`config.mk`:
```
export PLATFORM = ihp-sg13g2
export DESIGN_NAME = weight_loader
export DESIGN_NICKNAME = d
export VERILOG_FILES = /design/src/rtl/brain_pkg.sv /design/src/rtl/weight_checksum.sv /design/src/rtl/weight_loader.sv
export SDC_FILE = /design/constraint.sdc
export NUM_CORES = 1
export LEC_CHECK = 0
export BUFFER_PORTS_ARGS = -buffer_cell sg13g2_buf_4
export CAP_MARGIN = 0
export CORE_AREA = 24 24 87 90
export CTS_BUF_LIST = sg13g2_buf_2 sg13g2_buf_4 sg13g2_buf_8
export DETAILED_ROUTE_END_ITERATION = 6
export DIE_AREA = 0 0 111 114
export PLACE_DENSITY = 0.84
export SLEW_MARGIN = 0
export SYNTH_ARGS = -nofsm -noshare
export SYNTH_HDL_FRONTEND = slang
export SYNTH_HIERARCHICAL = 1
export SYNTH_SLANG_ARGS = --single-unit
```
`constraint.sdc`:
```
create_clock -name clk -period 1.3 [get_ports clk]
set_input_delay 0.195 -clock clk [delete_from_list [all_inputs] [get_ports clk]]
set_output_delay 0.195 -clock clk [all_outputs]
set_load 0.03 [all_outputs]
```
`src/rtl/brain_pkg.sv`:
```
// ============================================================================
// Module      : brain_pkg
// Description : Shared weight-bank geometry and weight loader state encoding.
// Revision    : 1.0 - initial release
// ============================================================================
`default_nettype none

package brain_pkg;

    localparam int c_num_weights = 30;
    localparam int c_data_w      = 8;
    localparam int c_addr_w      = 5;

    typedef enum logic [2:0] {
        ST_IDLE  = 3'd0,
        ST_LOAD  = 3'd1,
        ST_CHECK = 3'd2,
        ST_FLUSH = 3'd3,
        ST_DONE  = 3'd4
    } loader_state_t;

endpackage : brain_pkg

`default_nettype wire

```
`src/rtl/weight_checksum.sv`:
```
// ============================================================================
// Module      : weight_checksum
// Description : Modulo-2^DATA_W running sum of weights with a sticky compare
//               against a trailing checksum byte.
// Revision    : 1.0 - initial release
// ============================================================================
`default_nettype none

module weight_checksum
    import brain_pkg::*;
#(
    parameter int DATA_W = c_data_w
) (
    input  logic              clk,
    input  logic              rst_n,
    input  logic              clr,
    input  logic              add,
    input  logic              cmp,
    input  logic [DATA_W-1:0] data,
    output logic              err
);

    logic [DATA_W-1:0] r_acc;
    logic              r_err;

    always_ff @(posedge clk) begin
        if (!rst_n) begin
            r_acc <= '0;
            r_err <= 1'b0;
        end else if (clr) begin
            r_acc <= '0;
            r_err <= 1'b0;
        end else begin
            if (add) begin
                r_acc <= r_acc + data;
            end
            if (cmp) begin
                r_err <= (data != r_acc);
            end
        end
    end

    assign err = r_err;

endmodule : weight_checksum

`default_nettype wire

```
`src/rtl/weight_loader.sv`:
```
// ============================================================================
// Module      : weight_loader
// Description : Start-triggered write master that streams NUM_WEIGHTS weights
//               into a WeightRegBank at addresses 0..NUM_WEIGHTS-1.
//               Optional trailing checksum: WEIGHT_LOADER_CHECKSUM_EN.
// Revision    : 1.0 - initial release
// ============================================================================
`default_nettype none

module weight_loader
    import brain_pkg::*;
#(
    parameter int NUM_WEIGHTS = c_num_weights,
    parameter int DATA_W      = c_data_w,
    parameter int ADDR_W      = c_addr_w
) (
    input  logic              clk,
    input  logic              rst_n,
    input  logic              start,
    input  logic [DATA_W-1:0] inData,
    input  logic              inValid,
    output logic              inReady,
    output logic [DATA_W-1:0] wData,
    output logic [ADDR_W-1:0] wAddr,
    output logic              wWrite,
    output logic              busy,
    output logic              done,
    output logic              checksumErr
);

    localparam logic [ADDR_W-1:0] c_last_addr = ADDR_W'(NUM_WEIGHTS - 1);

    loader_state_t     r_state;
    loader_state_t     w_state_nxt;
    logic [ADDR_W-1:0] r_cnt;
    logic [DATA_W-1:0] r_wdata;
    logic [ADDR_W-1:0] r_waddr;
    logic              r_wwrite;

    logic w_ready;
    logic w_busy;
    logic w_done;
    logic w_accept;
    logic w_wt_accept;
    logic w_last;
    logic w_start;

    // Accept qualifiers; the checksum byte is accepted but never written.
    always_comb begin
        w_accept    = inValid && w_ready;
        w_wt_accept = w_accept && (r_state == ST_LOAD);
        w_last      = w_wt_accept && (r_cnt == c_last_addr);
        w_start     = start && ((r_state == ST_IDLE) || (r_state == ST_DONE));
    end

    always_comb begin
        w_state_nxt = r_state;
        w_ready     = 1'b0;
        w_busy      = 1'b0;
        w_done      = 1'b0;
        case (r_state)
            ST_IDLE: begin
                if (w_start) begin
                    w_state_nxt = ST_LOAD;
                end
            end
            ST_LOAD: begin
                w_ready = 1'b1;
                w_busy  = 1'b1;
                if (w_last) begin
`ifdef WEIGHT_LOADER_CHECKSUM_EN
                    w_state_nxt = ST_CHECK;
`else
                    w_state_nxt = ST_FLUSH;
`endif
                end
            end
            ST_CHECK: begin
                w_ready = 1'b1;
                w_busy  = 1'b1;
                if (w_accept) begin
                    w_state_nxt = ST_FLUSH;
                end
            end
            ST_FLUSH: begin
                w_busy      = 1'b1;
                w_state_nxt = ST_DONE;
            end
            ST_DONE: begin
                w_done = 1'b1;
                if (w_start) begin
                    w_state_nxt = ST_LOAD;
                end
            end
            default: begin
                w_state_nxt = ST_IDLE;
            end
        endcase
    end

    // Counter saturates at the last address so no out-of-range write is possible.
    always_ff @(posedge clk) begin
        if (!rst_n) begin
            r_state  <= ST_IDLE;
            r_cnt    <= '0;
            r_wdata  <= '0;
            r_waddr  <= '0;
            r_wwrite <= 1'b0;
        end else begin
            r_state  <= w_state_nxt;
            r_wwrite <= w_wt_accept;
            if (w_start) begin
                r_cnt <= '0;
            end else if (w_wt_accept && !w_last) begin
                r_cnt <= r_cnt + 1'b1;
            end
            if (w_wt_accept) begin
                r_wdata <= inData;
                r_waddr <= r_cnt;
            end
        end
    end

`ifdef WEIGHT_LOADER_CHECKSUM_EN
    logic w_ck_err;

    weight_checksum #(
        .DATA_W (DATA_W)
    ) u_checksum (
        .clk   (clk),
        .rst_n (rst_n),
        .clr   (w_start),
        .add   (w_wt_accept),
        .cmp   (w_accept && (r_state == ST_CHECK)),
        .data  (inData),
        .err   (w_ck_err)
    );

    assign checksumErr = w_ck_err;
`else
    assign checksumErr = 1'b0;
`endif

    assign inReady = w_ready;
    assign busy    = w_busy;
    assign done    = w_done;
    assign wData   = r_wdata;
    assign wAddr   = r_waddr;
    assign wWrite  = r_wwrite;

endmodule : weight_loader

`default_nettype wire

```
After elaboration in Yosys (flattened, before gate mapping)
Index checks and enable logic that the tools add are counted.

Flip-flop bits (word level): 22. Bits in latches: 0. Memory bits (writable): 0. ROM bits: 0. Input bits: 12. Output and inout bits: 18. Word-level logic and storage cells: 35. Memories: 0.

Add/subtract/negate cells: 1. $mul: 0. Divide/modulo/power cells: 0. Magnitude comparators: 0. Eq/ne operators: 8. Shift-type cells: 0. Mux-type cells: 7. Bitwise gates (word level): 1. Reductions and logical operators: 13.

Operators with widths (count): case mux 3 bit (4 select lines) (1); 2-to-1 mux 3 bit (3); equality test 3 x 2 -> 1 bit, second input constant (2); OR reduction 2 bit (3); adder 5 x 1 -> 5 bit, second input constant (1); equality test 5 bit, second input constant (1); logical AND 1 bit (5); != test 2 bit, second input constant (2); equality test 3 x 1 -> 1 bit, second input constant (1); equality test 3 bit, second input constant (1); zero test 3 bit (1); 2-to-1 mux 1 bit (3); AND reduction 3 bit (1); OR reduction 3 bit (1); != test 2 x 1 -> 1 bit, second input constant (1); zero test 1 bit (1); logical OR 1 bit (1); NOT 1 bit (1).

Depth between registers and ports, before layout
Gate-level depths: netlist (run 1).

Depth after elaboration: 8. Gate-level depth with buffers: 5. Mapped depth without buffers: 4.

Least setup slack after synthesis (run 1)
OpenSTA, ideal clock, no wires.

Path kind: flip-flop to flip-flop. Start point: register r_state[1]. End point: register r_waddr[3], in the netlist wAddr[3]. Setup time: 0.131 ns. Arrival: 0.813 ns. Required time: 1.169 ns. Path slack: 0.356 ns. Cell stages (with the launch flop): 6. Buffers on the path: 1. Period minus slack after synthesis: 0.944 ns. Cell sequence: dfrbpq_1 nand2b_2 nor3_2 buf_8 nand2b_1 a21oi_2.

Cells in the longest elaborated chain, start to end: 5. Elaborated cells on any way between the ends: 6. Classes of those cells: eq/ne (2); mux (1); reduce/logical (3).

Ends and longest elaborated chain: from (decl) (line weight_loader.sv:33) `loader_state_t r_state;`; from (signal assigned) (line weight_loader.sv:110) `r_state <= w_state_nxt;`; equality test 3 x 1 -> 1 bit or equality test 3 x 2 -> 1 bit (tied branches) (line weight_loader.sv:51, weight_loader.sv:61); OR reduction 2 bit (no line); 2-to-1 mux 1 bit (line weight_loader.sv:61) `case (r_state)`; logical AND 1 bit (line weight_loader.sv:50) `w_accept = inValid && w_ready;`; logical AND 1 bit (*) (line weight_loader.sv:51) `w_wt_accept = w_accept && (r_state == ST_LOAD);`; to (signal assigned) (line weight_loader.sv:119) `r_waddr <= r_cnt;`; to (decl) (line weight_loader.sv:37) `logic [ADDR_W-1:0] r_waddr;`.

Mark *: on every way between the ends. The rest lies on a longest branch, timed or not. A chain may end at the register's enable or synchronous reset.

Final worst setup path (run 1)
Start point: register r_state[1]. End point: register r_wdata[1], in the netlist wData[1].

Cells in the longest elaborated chain, start to end: 5. Elaborated cells on any way between the ends: 6. Classes of those cells: eq/ne (2); mux (1); reduce/logical (3).

Ends and longest elaborated chain: equality test 3 x 1 -> 1 bit or equality test 3 x 2 -> 1 bit (tied branches) (line weight_loader.sv:51, weight_loader.sv:61); OR reduction 2 bit (no line); 2-to-1 mux 1 bit (line weight_loader.sv:61); logical AND 1 bit (line weight_loader.sv:50); logical AND 1 bit (*) (line weight_loader.sv:51); to (signal assigned) (line weight_loader.sv:118) `r_wdata <= inData;`; to (decl) (line weight_loader.sv:36) `logic [DATA_W-1:0] r_wdata;`.

Marked as above.

==> results of run 1 <==
[path summary, 6_finish.rpt]
check             start  slack (ps)  cells after the start          to
min reg2reg    wData[4]         320                      2    wData[4]
min               rst_n         150                      2  r_state[0]
max reg2reg  r_state[1]         180                      5    wData[1]
max          r_state[1]         180                      5    wData[1]
[state kept, by name, indices dropped and copies added, names as in the netlist]
signal / cells
wAddr: 5
wData: 8
r_state: 3
r_cnt: 5
wWrite: 1
[report_power, final]
group          internal [mW]  total (mW)  switching (mW)
combinational         0.0527       0.115          0.0627
sequential             0.926       0.933         0.00743
clock                 0.0815       0.220           0.139
[per-stage QoR]
step	setup WS, ps	utilization	cell area, um^2
2_1_floorplan	355.8	-	2150
3_3_place_gp	269.5	0.6660	2533
3_5_place_dp	200.3	0.6660	2533
4_1_cts	178.0	0.6808	2589
5_1_grt	85.11	0.6808	2589
6_report	181.3	0.6808	2589
[routing by layer]
| layer | part of all wire | wire, um | vias to the layer above |
|---|---|---|---|
| Metal1 | - | - | 479 |
| Metal2 | 0.59 | 2082 | 347 |
| Metal3 | 0.40 | 1398 | 11 |
| Metal4 | 0.0088 | 31 | 0 |
| Metal5 | 0 | 0 | - |
[cells in the mapped netlist]
| library cell | instances | area, um^2 |
|---|---|---|
| a21oi_1 | 9 | 81.65 |
| a21oi_2 | 8 | 116.1 |
| and2_1 | 3 | 27.22 |
| buf_1 | 2 | 14.52 |
| buf_8 | 2 | 47.17 |
| dfrbpq_1 | 22 | 1078 |
| inv_1 | 4 | 21.77 |
| mux2_1 | 1 | 18.14 |
| nand2_1 | 9 | 65.32 |
| nand2_2 | 8 | 87.09 |
| nand2b_1 | 16 | 145.2 |
| nand2b_2 | 1 | 14.52 |
| nand3_1 | 2 | 18.14 |
| nand3b_1 | 2 | 25.40 |
| nor2_1 | 9 | 65.32 |
| nor2b_1 | 3 | 27.22 |
| nor3_1 | 5 | 45.36 |
| nor3_2 | 2 | 32.66 |
| o21ai_1 | 1 | 9.072 |
| tiehi | 1 | 7.258 |
| tielo | 1 | 7.258 |
| xnor2_1 | 3 | 43.55 |
[final cells by class]
class | count | area (um^2)
tie | 23 | 166.9
fill | 187 | 1214
timing repair buffer | 33 | 444.5
inverter | 4 | 21.77
multi-input combinational | 82 | 821.9
clock inverter | 2 | 10.89
sequential | 22 | 1078
clock buffer | 5 | 45.36
[cell families (layout without fill, tap and decap cells)]
family / Yosys count / after routing / synth area share
AO/OA/AOI/OAI: 18 / 18 / 0.1035
XOR/XNOR: 3 / 3 / 0.02180
buffers and inverters: 8 / 44 / 0.04178
flip-flops: 22 / 22 / 0.5395
multiplexers: 1 / 1 / 0.009083
other: 2 / 23 / 0.007266
AND/OR/NAND/NOR: 60 / 60 / 0.2770
[critical path, delay by kind of cell, from the launching register on]
| kind | cells | cell delay (ps) |
|---|---|---|
| DFF | 1 | 240 |
| and+or+nand+nor | 3 | 480 |
| buffers and inverters | 1 | 230 |
| AOI/OAI and AO/OA | 1 | 50 |
==> impl_metrics.ini, run 1 <==
[run_status]
status = finished, final reports clean

[yosys]
mappedNetlistArea_um2 = 1998
synth_cells = 114
yosysUniqueCellTypes = 22
postSynthAreaPerCell_um2 = 17.52
yosys_register_bits = 22
synth.yosys.warnings = 3
ys_seq_area_frac = 0.5395

[worst_setup_path]
crit_chain = nand2b_2 -> nor3_2 -> buf_1 -> nand2b_1 -> a21oi_2
arrival_ps = 1200
crit_path_start_kind = flip-flop
cp-end-kind = flip-flop
slowest_delay_ps = 240
crit_path_top_delay_cell = dfrbpq_1
required_ps = 1380
critPathMaxFanout = 8
worstSetupPathType = flip-flop to flip-flop

[placement]
dpl.hpwl_mm = 2.871
io_buffers = 28
place_inst = 164
place_congestion = 0.5348

[timing]
worstMarginPinSlew_ps = 224.4
fmax_ghz = 0.8939
rsz0062_at_grt = no
drv_fanout = 0
finClkSkew_ps = 4.736
hold_viol_final = 0
period_minus_slack_ps = 1119
finalSetupTns_ps = 0
min_period_over_period = 0.8606
holdWs_ps = 153.2
relSlewSlack = 0.9105
final_max_slew_viol_count = 0
setup_viol = 0

[clock_tree]
clock-root-buffer = buf_2
clockBufferDepth = 2
ctsResizeCount = 0
cts.clk_slew.worst_paths_ps = 60
cts.htree.levels = 2
cts_inserted_buffers = 5
clk_latency_ps = 190
cts_tree = done
clock_sinks = 22
hold_buffers = 0
postCtsSetupBuffers = 0

[power_and_ir_drop]
peakVddDrop_uv = 5654
powerDensity_nw_per_um2 = 490.1
p_leak_nw = 90.40
power_mw = 1.269

[layout]
final_common_cell = buf_4
syn_to_final_growth_pct = 29.61
final_cells = 171
antenna_cells = 0
drive_gt1_frac = 0.3099
final_cell_mix = 28 x buf_4, 22 x dfrbpq_1, 22 x tiehi
final_nets = 183

[floorplanning]
core_um2 = 3803
rows = 16
io_pins = 30
die_w_um = 111
start_util = 0.5253
die_area_um2 = 12650
dieHeight_um = 114
taps = 0

[global_route]
grt_antenna_before_repair = 0
track_usage = 0.04158
use_metal2 = 0.1165
grt_max_degree = 9
top_usage_layer = Metal2
use_metal3 = 0.05797
grt_pass1_wl_mm = 5.544
overflow = 0
grtUsagemetal4 = 0
grt_pass1_vias = 846

[route]
vias = 837
drtAntennaViolNets = 0
avgViaCountPerCell = 4.895
dr.pass1.iters = 4
wl_mm = 3.512
drc = 0
drtIter0Drc = 66
post_drt_wl_per_cell_um = 20.54

[worst_hold_path]
hp-class = input port to flip-flop

[job]
drv_cap = 0
Note: power is estimated with default switching activity, not from simulation.
==> run 2: changes to the inputs <==
--- a/config.mk
+++ b/config.mk
@@ -7,11 +7,11 @@
 export LEC_CHECK = 0
 export BUFFER_PORTS_ARGS = -buffer_cell sg13g2_buf_4
 export CAP_MARGIN = 0
-export CORE_AREA = 24 24 87 90
+export CORE_MARGIN = 24
+export CORE_UTILIZATION = 50
 export CTS_BUF_LIST = sg13g2_buf_2 sg13g2_buf_4 sg13g2_buf_8
 export DETAILED_ROUTE_END_ITERATION = 6
-export DIE_AREA = 0 0 111 114
-export PLACE_DENSITY = 0.84
+export PLACE_DENSITY = 0.83
 export SLEW_MARGIN = 0
 export SYNTH_ARGS = -nofsm -noshare
 export SYNTH_HDL_FRONTEND = slang
==> impl_metrics.ini, run 2 (synthesized netlist as in run 1, its figures left out) <==
[clock_tree]
postCtsSetupBuffers = 0
cts.clk_slew.worst_paths_ps = 70
cts_inserted_buffers = 5
cts_tree = done
clock_sinks = 22
hold_buffers = 0
cts.htree.levels = 2
clock-root-buffer = buf_2
clockBufferDepth = 2
ctsResizeCount = 0
clk_latency_ps = 200

[layout]
largest_register_ff_count = 8
final_cells = 172
final_nets = 184
final_common_cell = buf_4
multiInputGateArea_um2 = 821.9
antenna_cells = 0
seq_area_um2 = 1078
syn_to_final_growth_pct = 31.70
drive_gt1_frac = 0.3256
nFillCells = 192
final_cell_mix = 28 x buf_4, 22 x dfrbpq_1, 22 x tiehi

[timing]
rsz0062_at_grt = no
hold_viol_final = 0
worstMarginPinSlew_ps = 228.3
drv_fanout = 0
finClkSkew_ps = 9.321
period_minus_slack_ps = 1119
final_max_slew_viol_count = 0
relSlewSlack = 0.9090
setup_viol = 0
finalSetupTns_ps = 0
min_period_over_period = 0.8611
fmax_ghz = 0.8933

[worst_setup_path]
crit_path_start_kind = flip-flop
timing.rr.end = wData[4]
cp-end-kind = flip-flop
worstSetupPathType = flip-flop to flip-flop
r2r_setup_slack_ps = 180
arrival_ps = 1200
crit_start = r_state[1]
required_ps = 1380
endpoint = wData[4]
timing.rr.start = r_state[1]
critPathMaxFanout = 8
reg2reg_depth = 6

[route]
vias = 839
drtIter0Drc = 47
drtAntennaViolNets = 0
post_drt_wl_per_cell_um = 21.57
avgViaCountPerCell = 4.878
drc = 0
wirelength_metal2_mm = 2.291
wl_metal3_mm = 1.350
metal4WireLength_um = 69
wl_mm = 3.710
dr.pass1.iters = 4

[floorplanning]
start_util = 0.5253
die_area_um2 = 12370
rows = 16
dieHeight_um = 111.2
io_pins = 30
die_w_um = 111.2
core_um2 = 3803
taps = 0

[power_and_ir_drop]
peakVddDrop_uv = 2522
p_leak_nw = 87.15
powerDensity_nw_per_um2 = 488.3
power_mw = 1.285

[placement]
io_buffers = 28
place_congestion = 0.5343
place_inst = 165
dpl.hpwl_mm = 3.112

[job]
drv_cap = 0

[global_route]
grt_pass1_vias = 887
grt_pass1_wl_mm = 5.875
overflow = 0
grt_antenna_before_repair = 0
grt_max_degree = 9
track_usage = 0.04460

[worst_hold_path]
hp-class = input port to flip-flop

[run_status]
status = finished, final reports clean
==> run 2: area by class of cell <==
cell class	instances	share of cell area
sequential	22	0.4097
multi-input combinational	82	0.3124
timing repair buffer	34	0.1848
tie	23	0.06345
clock buffer	5	0.01724
inverter	4	0.008276
clock inverter	2	0.004138
==> run 2: routing by layer <==
layer   track usage  vias to the layer above  part of all wire
Metal3      0.06022                        9              0.36
Metal1            -                      477                 -
Metal2       0.1265                      353              0.62
Metal4            0                        0             0.019
Metal5            0                        -                 0
==> run 2: how the worst min path moves through the flow <==
stage,startpoint,end,slack (ps),cells past startpoint
finish,rst_n,wWrite,150,2
global route,inData[1],wData[1],120,3
CTS,inData[0],wData[0],140,3
detailed placement,wData[7],wData[7],310,2
global placement,wData[5],wData[5],290,2
floorplan,rst_n,r_state[0],280,1
==> run 2: stage by stage <==
stage | area, um^2 | utilization | hold slack (ps) | setup WS [ps]
2_1_floorplan | 2150 | - | 281.5 | 355.8
3_3_place_gp | 2575 | 0.6770 | 294.9 | 303.3
3_5_place_dp | 2575 | 0.6770 | 305.8 | 212.3
4_1_cts | 2631 | 0.6918 | 144.2 | 193.8
5_1_grt | 2631 | 0.6918 | 120.8 | 110.5
6_report | 2631 | 0.6918 | 150.8 | 180.5
==> run 2: worst max-delay path: stages, from the launching register on <==
cell	delay [ps]
dfrbpq_1	240
nand2b_2	150
nor3_2	200
buf_8	150
buf_2	110
nand2b_1	90
a21oi_1	60
==> run 2: report_power, final <==
| group | internal [mW] | total [mW] | switching (mW) |
|---|---|---|---|
| registers | 0.925 | 0.933 | 0.00762 |
| logic | 0.0588 | 0.123 | 0.0646 |
| clock network | 0.0816 | 0.229 | 0.147 |
| total | 1.07 | 1.28 | 0.219 |
==> run 3: changes to the inputs <==
==> constraint.sdc (replaced) <==
create_clock -name clk -period 1.3 [get_ports clk]
set_input_delay 0.13 -clock clk [delete_from_list [all_inputs] [get_ports clk]]
set_output_delay 0.13 -clock clk [all_outputs]
set_load 0.03 [all_outputs]
==> impl_metrics.ini, run 3 (synthesized netlist as in run 1, its figures left out) <==
[run_status]
status = finished, final reports clean

[worst_setup_path]
r2r_setup_slack_ps = 180
timing.rr.start = r_state[1]
critPathMaxFanout = 8
required_ps = 1370
arrival_ps = 1180
cp-end-kind = flip-flop
worstSetupPathType = flip-flop to flip-flop
timing.rr.end = wData[4]
reg2reg_depth = 6
crit_path_start_kind = flip-flop

[clock_tree]
clockBufferDepth = 2
clk_latency_ps = 200
cts_tree = done
cts.htree.levels = 2
clock_sinks = 22
hold_buffers = 0
cts_inserted_buffers = 5
ctsResizeCount = 0
cts.clk_slew.worst_paths_ps = 70
clock-root-buffer = buf_2
postCtsSetupBuffers = 0

[timing]
drv_fanout = 0
worstMarginPinSlew_ps = 214.9
min_period_over_period = 0.8592
setup_viol = 0
final_max_slew_viol_count = 0
fmax_ghz = 0.8953
period_minus_slack_ps = 1117
finClkSkew_ps = 10.12
hold_viol_final = 0
finalSetupTns_ps = 0
holdWs_ps = 88.66
relSlewSlack = 0.9143
rsz0062_at_grt = no

[route]
post_drt_wl_per_cell_um = 20.99
wl_mm = 3.610
vias = 868
drtAntennaViolNets = 0
drc = 0
drtIter0Drc = 67
avgViaCountPerCell = 5.047
dr.pass1.iters = 4

[power_and_ir_drop]
peakVddDrop_uv = 7880
p_leak_nw = 89.62
powerDensity_nw_per_um2 = 485.0

[global_route]
grt_pass1_vias = 904
track_usage = 0.04309
grt_max_degree = 9
overflow = 0
grt_pass1_wl_mm = 5.803
grt_antenna_before_repair = 0

[layout]
syn_to_final_growth_pct = 32.33
antenna_cells = 0
seq_area_um2 = 1078
final_core_util = 0.6951
final_common_cell = buf_4
multiInputGateArea_um2 = 821.9
drive_gt1_frac = 0.3198
postLayoutCellArea_um2 = 2644
largest_register_ff_count = 8
final_cell_mix = 28 x buf_4, 22 x dfrbpq_1, 22 x tiehi
nFillCells = 186
final_nets = 184

[floorplanning]
start_util = 0.5253
core_um2 = 3803
taps = 0
die_w_um = 111.2
die_area_um2 = 12370
rows = 16
dieHeight_um = 111.2
io_pins = 30

[worst_hold_path]
worstHoldPathCells = 2
holdCritStartpoint = rst_n
hold_end = r_state[0]
hp-class = input port to flip-flop

[placement]
place_congestion = 0.5217
dpl.hpwl_mm = 3.011
io_buffers = 28
dpl_cell_area_um2 = 2587

[job]
drv_cap = 0
run 3: changes by cell type in the layout (fill, tap and decap cells not counted):
| cell | previous run | this run |
|---|---|---|
| buf_1 | 2 | 3 |
| buf_2 | 7 | 5 |
| buf_8 | 2 | 3 |
run 3: worst max-delay path: stages, from the launching register on:
cell,delay (ps)
dfrbpq_1,240
nand2b_2,150
nor3_2,190
buf_8,140
buf_1,110
nand2_1,80
a21oi_1,70
run 3: routing by layer:
| layer | routed length [um] | track usage | part of all wire |
|---|---|---|---|
| Metal2 | 2215 | 0.1234 | 0.61 |
| Metal4 | 37 | 0 | 0.010 |
| Metal3 | 1357 | 0.05729 | 0.38 |
| Metal5 | 0 | 0 | 0 |
run 3: power breakdown:
part	switching (mW)	internal (mW)	total, mW
clock	0.142	0.0816	0.223
sequential	0.00742	0.926	0.933
combinational	0.0649	0.0606	0.126
run 3: cell type report:
cell class	instances	share of cell area
clock buffers	5	0.01716
repair buffers	34	0.1887
tie cells	23	0.06314
inverters	4	0.008236
flip-flops and latches	22	0.4077
clock inverters	2	0.004118
multi-input cells	82	0.3109
run 3: how the worst max path moves through the flow:
stage | slack [ps] | startpoint | end
6_report | 180 | r_state[1] | wData[4]
5_1_grt | 100 | r_state[1] | wData[7]
4_1_cts | 200 | r_state[1] | wData[6]
3_5_place_dp | 230 | r_state[1] | wData[6]
3_3_place_gp | 300 | r_state[1] | wData[6]
2_1_floorplan | 360 | r_state[1] | wAddr[3]
run 3: metrics by stage:
step           setup slack (ps)  instances  total power [mW]
2_1_floorplan             355.8        135             1.021
3_3_place_gp              303.4        165             1.072
3_5_place_dp              231.0        165             1.076
4_1_cts                   201.8        172             1.288
5_1_grt                   95.50        172             1.327
6_report                  183.1        172             1.282
